## src/rtl/ste_pulse_gen_if.sv

```systemverilog
// Control/status bundle for ste_pulse_gen: trigger and duration inputs,
// pulse output and queue/overflow status.
interface ste_pulse_gen_if #(
    parameter int CNT_W  = 4,
    parameter int PEND_W = 3
);
    logic              trig_i;
    logic [CNT_W-1:0]  len_high_i;
    logic [CNT_W-1:0]  len_low_i;
    logic              clr_ovf_i;
    logic              dout_o;
    logic              busy_o;
    logic [PEND_W-1:0] pend_o;
    logic              ovf_o;

    modport master (
        output trig_i, len_high_i, len_low_i, clr_ovf_i,
        input  dout_o, busy_o, pend_o, ovf_o
    );

    modport slave (
        input  trig_i, len_high_i, len_low_i, clr_ovf_i,
        output dout_o, busy_o, pend_o, ovf_o
    );
endinterface

```

## src/rtl/ste_pulse_gen.sv

```systemverilog
// Edge-triggered pulse generator with programmable high time and minimum low time.
// Define STE_PULSE_GEN_QUEUE_EN to queue triggers that arrive while a pulse is running.
module ste_pulse_gen #(
    parameter int CNT_W  = 4,
    parameter int PEND_W = 3
) (
    input  logic clk,
    input  logic reset_ni,
    ste_pulse_gen_if.slave bus
);
    typedef enum logic [1:0] {
        S_IDLE = 2'd0,
        S_HIGH = 2'd1,
        S_LOW  = 2'd2
    } state_t;

    state_t            r_state;
    state_t            w_state_next;
    logic [CNT_W-1:0]  r_cnt;
    logic [CNT_W-1:0]  w_cnt_next;
    logic              r_dout;
    logic              w_dout_next;
    logic              r_trig_q;
    logic              r_ovf;
    logic              w_ovf_next;
    logic              w_ovf_set;
    logic              w_edge;
    logic              w_cnt_zero;
    logic              w_at_boundary;
    logic              w_start;
    logic              w_take;

    assign w_edge        = bus.trig_i & ~r_trig_q;
    assign w_cnt_zero    = (r_cnt == '0);
    // A new pulse may only begin from idle or once the low time has run out.
    assign w_at_boundary = (r_state == S_IDLE) | ((r_state == S_LOW) & w_cnt_zero);

`ifdef STE_PULSE_GEN_QUEUE_EN
    logic [PEND_W-1:0] r_pend;
    logic [PEND_W-1:0] w_pend_next;
    logic              w_pend_nz;
    logic              w_inc;
    logic              w_dec;

    assign w_pend_nz = (r_pend != '0);
    assign w_start   = w_pend_nz | w_edge;
    assign w_take    = w_at_boundary & w_start;
    assign w_dec     = w_take & w_pend_nz;
    // An edge bypasses the queue only when it starts a pulse with the queue empty.
    assign w_inc     = w_edge & ~(w_take & ~w_pend_nz);

    always_comb begin
        w_pend_next = r_pend;
        w_ovf_set   = 1'b0;
        if (w_inc && !w_dec) begin
            if (r_pend == '1) begin
                w_ovf_set = 1'b1;
            end else begin
                w_pend_next = r_pend + PEND_W'(1);
            end
        end else if (w_dec && !w_inc) begin
            w_pend_next = r_pend - PEND_W'(1);
        end
    end

    always_ff @(posedge clk or negedge reset_ni) begin
        if (!reset_ni) begin
            r_pend <= '0;
        end else begin
            r_pend <= w_pend_next;
        end
    end

    assign bus.pend_o = r_pend;
`else
    assign w_start    = w_edge & w_at_boundary;
    assign w_take     = w_start;
    assign w_ovf_set  = w_edge & ~w_take;
    assign bus.pend_o = '0;
`endif

    always_comb begin
        w_state_next = r_state;
        w_cnt_next   = r_cnt;
        w_dout_next  = r_dout;
        case (r_state)
            S_IDLE: begin
                if (w_take) begin
                    w_cnt_next   = bus.len_high_i;
                    w_dout_next  = 1'b1;
                    w_state_next = S_HIGH;
                end
            end
            S_HIGH: begin
                if (w_cnt_zero) begin
                    w_cnt_next   = bus.len_low_i;
                    w_dout_next  = 1'b0;
                    w_state_next = S_LOW;
                end else begin
                    w_cnt_next = r_cnt - CNT_W'(1);
                end
            end
            S_LOW: begin
                if (!w_cnt_zero) begin
                    w_cnt_next = r_cnt - CNT_W'(1);
                end else if (w_take) begin
                    w_cnt_next   = bus.len_high_i;
                    w_dout_next  = 1'b1;
                    w_state_next = S_HIGH;
                end else begin
                    w_state_next = S_IDLE;
                end
            end
            default: begin
                w_dout_next  = 1'b0;
                w_state_next = S_IDLE;
            end
        endcase
    end

    // Set has priority over clear so a lost trigger is never hidden.
    assign w_ovf_next = w_ovf_set ? 1'b1 : (bus.clr_ovf_i ? 1'b0 : r_ovf);

    always_ff @(posedge clk or negedge reset_ni) begin
        if (!reset_ni) begin
            r_state  <= S_IDLE;
            r_cnt    <= '0;
            r_dout   <= 1'b0;
            r_trig_q <= 1'b0;
            r_ovf    <= 1'b0;
        end else begin
            r_state  <= w_state_next;
            r_cnt    <= w_cnt_next;
            r_dout   <= w_dout_next;
            r_trig_q <= bus.trig_i;
            r_ovf    <= w_ovf_next;
        end
    end

    assign bus.dout_o = r_dout;
    assign bus.busy_o = (r_state != S_IDLE);
    assign bus.ovf_o  = r_ovf;
endmodule

```

## src/flat_wrapper.sv

```systemverilog
// flat-port wrapper written by rule: the top's interface ports become plain ports
module ste_pulse_gen_flat 
#(
    parameter int CNT_W  = 4,
    parameter int PEND_W = 3
)
  (clk, reset_ni, bus_trig_i, bus_len_high_i, bus_len_low_i, bus_clr_ovf_i, bus_dout_o, bus_busy_o, bus_pend_o, bus_ovf_o);
  ste_pulse_gen_if #(.CNT_W(CNT_W), .PEND_W(PEND_W)) bus_i ();
  input  logic clk;
  input  logic reset_ni;
  input wire logic [$bits(bus_i.trig_i)-1:0] bus_trig_i;
  input wire logic [$bits(bus_i.len_high_i)-1:0] bus_len_high_i;
  input wire logic [$bits(bus_i.len_low_i)-1:0] bus_len_low_i;
  input wire logic [$bits(bus_i.clr_ovf_i)-1:0] bus_clr_ovf_i;
  output wire logic [$bits(bus_i.dout_o)-1:0] bus_dout_o;
  output wire logic [$bits(bus_i.busy_o)-1:0] bus_busy_o;
  output wire logic [$bits(bus_i.pend_o)-1:0] bus_pend_o;
  output wire logic [$bits(bus_i.ovf_o)-1:0] bus_ovf_o;
  assign bus_i.trig_i = bus_trig_i;
  assign bus_i.len_high_i = bus_len_high_i;
  assign bus_i.len_low_i = bus_len_low_i;
  assign bus_i.clr_ovf_i = bus_clr_ovf_i;
  assign bus_dout_o = bus_i.dout_o;
  assign bus_busy_o = bus_i.busy_o;
  assign bus_pend_o = bus_i.pend_o;
  assign bus_ovf_o = bus_i.ovf_o;
  ste_pulse_gen #(.CNT_W(CNT_W), .PEND_W(PEND_W)) u_core (.clk(clk), .reset_ni(reset_ni), .bus(bus_i));
endmodule
```

## config.mk

```make
export PLATFORM = ihp-sg13g2
export DESIGN_NAME = ste_pulse_gen_flat
export DESIGN_NICKNAME = d
export VERILOG_FILES = /design/src/rtl/ste_pulse_gen_if.sv /design/src/rtl/ste_pulse_gen.sv /design/src/flat_wrapper.sv
export SDC_FILE = /design/constraint.sdc
export NUM_CORES = 1
export LEC_CHECK = 0
export BUFFER_PORTS_ARGS = -buffer_cell sg13g2_buf_1
export CAP_MARGIN = 10
export CORE_AREA = 25 25 88 91
export DETAILED_ROUTE_END_ITERATION = 12
export DIE_AREA = 0 0 113 116
export PLACE_DENSITY = 0.51
export SLEW_MARGIN = 20
export SYNTH_ARGS = -nofsm -noshare
export SYNTH_HDL_FRONTEND = slang
export SYNTH_SLANG_ARGS = --single-unit
```

## constraint.sdc

```tcl
create_clock -name clk -period 1.6 [get_ports clk]
set_input_delay 0.08 -clock clk [delete_from_list [all_inputs] [get_ports clk]]
set_output_delay 0.08 -clock clk [all_outputs]
set_load 0.03 [all_outputs]
```

### Word level (Yosys, flattened, before mapping)

Index checks and enable logic that the tools add are counted.
Widths: inputs -> output; s select.

* bits in registers: 9
* input port bits: 12
* output and inout port bits: 6
* word-level logic and storage cells: 40

* add/sub/neg operators: 1
* equal/unequal tests: 5
* muxes and demuxes: 15
* bitwise logic cells: 7
* reduce and logical (&&, ||, !) cells: 7

Operators by type and width (number)
* $mux 4: 3
* $pmux 4 s3: 1
* $mux 1: 6
* $mux 2: 3
* $ne 2x1->1 const B: 3
* $pmux 2 s3: 1
* $and 1x1->1: 4
* $logic_not 4->1: 1
* $reduce_bool 2->1: 2
* $sub 4x1->4 const B: 1
* $pmux 1 s3: 1
* $reduce_and 3->1: 1
* $reduce_bool 3->1: 1
* $eq 2x1->1 const B: 1
* $eq 2x2->1 const B: 1
* $logic_not 2->1: 1
* $not 1->1: 2
* $reduce_and 2->1: 1
* $or 1x1->1: 1

### Longest topological paths before layout

* depth after elaboration: 7
* gate-level depth with buffers: 7
* depth with buffers taken out: 5

### Worst setup path before layout

Ideal clock, no wire load.

* kind: register to register
* start point: register u_core.r_cnt[3]
* end point: register u_core.r_cnt[2]
* setup time: 0.127 ns
* arrival: 0.841 ns
* setup slack: 0.632 ns
* stages on the path, launching flop included: 7
* buffers on the path: 1
* clock period less this slack: 0.968 ns
* cells stage by stage: dfrbpq_1 or4_1 buf_4 a221oi_1 nand2b_1 a21oi_1 o21ai_1

* longest elaborated chain between the ends: 7
* elaborated cells on any way between the ends: 8
* those cells by class: 4 x mux; 3 x bitwise; 1 x reduce/logical

Ends and longest elaborated chain
* from (decl): RTL line ste_pulse_gen.sv:19 `logic [CNT_W-1:0] r_cnt;`
* from (signal assigned): RTL line ste_pulse_gen.sv:133 `r_cnt <= w_cnt_next;`
* $logic_not 4->1 (*): RTL line ste_pulse_gen.sv:34 `assign w_cnt_zero = (r_cnt == '0);`
* $and 1x1->1: RTL line ste_pulse_gen.sv:36 `assign w_at_boundary = (r_state == S_IDLE) | ((r_state == S_LOW) & w_cnt_zero);`
* $or 1x1->1: RTL line ste_pulse_gen.sv:36
* $and 1x1->1: RTL line ste_pulse_gen.sv:76 `assign w_start = w_edge & w_at_boundary;`
* $mux 4
* $mux 4: RTL line ste_pulse_gen.sv:104 `if (!w_cnt_zero) begin`
* $pmux 4 s3 (*): RTL line ste_pulse_gen.sv:86 `case (r_state)`

Mark *: on every way between the ends. The rest lies on a longest branch, timed or not.
A chain may end at the register's enable or synchronous reset.

### Worst setup path in the final report

* start point: register u_core.r_cnt[0]
* end point: register u_core.r_cnt[2]

* longest elaborated chain between the ends: 7
* elaborated cells on any way between the ends: 9
* those cells by class: 1 x add/sub; 4 x mux; 3 x bitwise; 1 x reduce/logical

Ends and longest elaborated chain (RTL line)
* $logic_not 4->1: ste_pulse_gen.sv:34
* $and 1x1->1: ste_pulse_gen.sv:36
* $or 1x1->1: ste_pulse_gen.sv:36
* $and 1x1->1: ste_pulse_gen.sv:76
* $mux 4
* $mux 4: ste_pulse_gen.sv:104
* $pmux 4 s3 (*): ste_pulse_gen.sv:86

Marks and branches as above.

==> impl_results.md <==
- CP Launch Type: flip-flop
- Largest stage delay, worst path: 290 ps
- Tap Cells: 0
- Sequential-to-total area share from yosys stat: 36.9%
- Syn Area/Cell: 13.0 µm²
- Dpl cells: 107
- Final period util: 73.2%
- Metal3 Resource Use GR: 5.32%
- Layout area overhead: 9.86%
- Total GRT Usage: 2.98%
- Hold slack: 14.9 ps
- # diodes: 0
- H-tree depth: 1
- Switch Pwr: 429 µW
- Lkg Pwr: 0.169 µW
- Slew @ Worst Pin: 357 ps
- R2R cell count: 6
- Starting DRT DRC Count: 35
- Worst ir drop on vdd: 3.33 mV
- Vias in the first global route: 713
- Relative slew slack: 85.8%
- Number of fill cells: 289
- Fin. max-slew vios: 0
- Post-route minimum period: 1170 ps
- CTS Sinks: 9
- Worst Path Required: 1640 ps
- Int Pwr: 671 µW
- Post-DR wirelength/cell: 23.8 µm
- Clock Skew: 9.58 ps
- CTS clk-pin slew, worst paths: 70 ps
- Die Area: 13100 µm²
- Top-area cell type share of the netlist area: 36.9%
- HPWL after DPL: 2170 µm
- Clk Latency, worst-skew pair: 160 ps
- Hold_buf cts: 0
- Yosys top cell by area: dfrbpq_1
- Post-CTS sizing: 0
- Synth top cells by count: nor2_1, o21ai_1, dfrbpq_1
- Root Driver: buf_2
- Final setup viols: 0
- Worst setup EP type: flip-flop
- Power share of the clock group: 8.4%
- Finished Layout Cells: 111
- WP buf/inv: 1
- Dominant synthesized flop cell: dfrbpq_1
- Hold Vio Cnt, Final: 0
- Core area: 4010 µm²
- Synth top area cells: dfrbpq_1, o21ai_1, nor2_1
- Initial antenna violation count: 0
- Chip width: 113 µm
- Setup_tns: 0 ps
- Mapped Area: 1200 µm²
- Global route hottest layer: Metal2
- Mapped Cells: 92
- RSZ-0062 raised after global routing: false
- Grt Metal4 use: 0%
- Largest net degree at the start of global routing: 9
- DR vias: 668
- Comb pwr share: 45.8%
- Power Density: 837 nW/µm²
- TritonCTS clock tree: built
- Via density: 6.02
- Initial Utilization: 29.8%
- Max-fanout violation count: 0
- HP Class: in2reg
- Switching share of total power: 39.0%
- CP Max Fanout: 8
- Remaining DRCs: 0
- CP max-delay cell: or4_1
- Row count: 17
- CP Class: reg2reg
- Die Span Y: 116 µm
- Crit path max-delay family: simple AND/OR/NAND/NOR gates
- Cells along the critical path: buf_1, or4_1, a221oi_1, nand2b_1, a21oi_1, o21ai_1
- CP Data Arrival Time: 1210 ps
- Pre-antenna DRT Iters: 4
- Max Cap Viol: 0
- Io pins: 18
- Clk buf depth: 2
- Status: complete, no violations
- Sequential Power Share: 45.8%
- Postcts setup bufs: 0
- WP depth: 6
- Metal2 Use GR: 6.72%
- Share of post-route cells with drive strength above 1: 4.50%
- Nets@finish: 124
- Yosys cell types: 23
- IO buf count: 14
- FMAX: 853 MHz
- GP Congestion: 0.478
- FF+latch count, synth: 9
- Routed WL: 2640 µm
- Antenna viol nets, final: 0
- Global route total overflow: 0
- Yosys warnings: 1
- Total CTS buffers: 3
- Global-route wire length before repair: 4370 µm
- Hold path depth: 1
==> cells in the final DEF, fill, tap and decap left out, drive strengths merged <==
cell	instances
a21oi	8
nor2	13
mux2	1
or4	1
inv	6
o21ai	13
and2	6
nor4	1
nor2b	3
tielo	3
a221oi	2
dfrbpq	9
a22oi	3
xor2	1
nand3	3
buf	24
nand2b	4
or2	2
nand2	3
nor3	5
==> power groups by stage <==
stage / logic [µW] / clock network (µW) / registers [µW]
3_3_place_gp: 504 / 0 / 510
6_report: 504 / 92.1 / 504
3_5_place_dp: 503 / 0 / 510
4_1_cts: 505 / 92.5 / 505
5_1_grt: 578 / 102 / 516
2_1_floorplan: 409 / 0 / 499
==> metal layers <==
metal | vias to the layer above | share of wire [%] | wire (µm)
Metal5 | - | 0 | 0
Metal4 | 0 | 2.6 | 69
Metal3 | 15 | 48 | 1260
Metal2 | 299 | 49 | 1300
Metal1 | 354 | - | -
==> registers in the layout, summed over array words and instances (netlist names) <==
signal	count
u_core.bus.dout_o	1
u_core.bus.ovf_o	1
u_core.r_state	2
u_core.r_trig_q	1
u_core.r_cnt	4
==> cells by family after synthesis <==
group,Yosys count,synth area share [%]
XOR/XNOR,1,1.21
AO/OA/AOI/OAI,26,21.1
multiplexers,1,1.67
buffers and inverters,13,9.26
AND/OR/NAND/NOR,41,29.3
flip-flops,9,36.9
other,1,0.607
==> final timing paths <==
path                                                    from                            end  slack, ps
worst min register to register  u_core.bus.ovf_o$_DFFE_PN0P_   u_core.bus.ovf_o$_DFFE_PN0P_        300
min in group asynchronous                           reset_ni    u_core.r_cnt[1]$_DFFE_PN0P_         90
max in group asynchronous                           reset_ni  u_core.bus.dout_o$_DFFE_PN0P_       1200
worst min-delay path                              bus_trig_i      u_core.r_trig_q$_DFF_PN0_         10
worst max register to register   u_core.r_cnt[0]$_DFFE_PN0P_    u_core.r_cnt[2]$_DFFE_PN0P_        430
worst max-delay path             u_core.r_cnt[0]$_DFFE_PN0P_    u_core.r_cnt[2]$_DFFE_PN0P_        430
==> through the flow <==
stage | power (µW) | instance area [µm²] | setup slack, ps | util, %
2_1_floorplan | 908 | 1210 | 632 | -
3_3_place_gp | 1010 | 1280 | 479 | 31.9
3_5_place_dp | 1010 | 1280 | 469 | 31.9
4_1_cts | 1100 | 1310 | 437 | 32.8
5_1_grt | 1200 | 1310 | 325 | 32.8
6_report | 1100 | 1310 | 428 | 32.8
==> layout make-up <==
class                           instances  area [µm²]  share of cell area (%)
Clock buffer                            3        27.2                    2.07
Clock inverter                          1        5.44                   0.414
Inverter                                5        27.2                    2.07
Multi-Input combinational cell         69         637                    48.5
Sequential cell                         9         441                    33.6
Tie cell                                3        21.8                    1.66
Timing Repair Buffer                   21         154                    11.7
(Power assumes the default switching activity.)
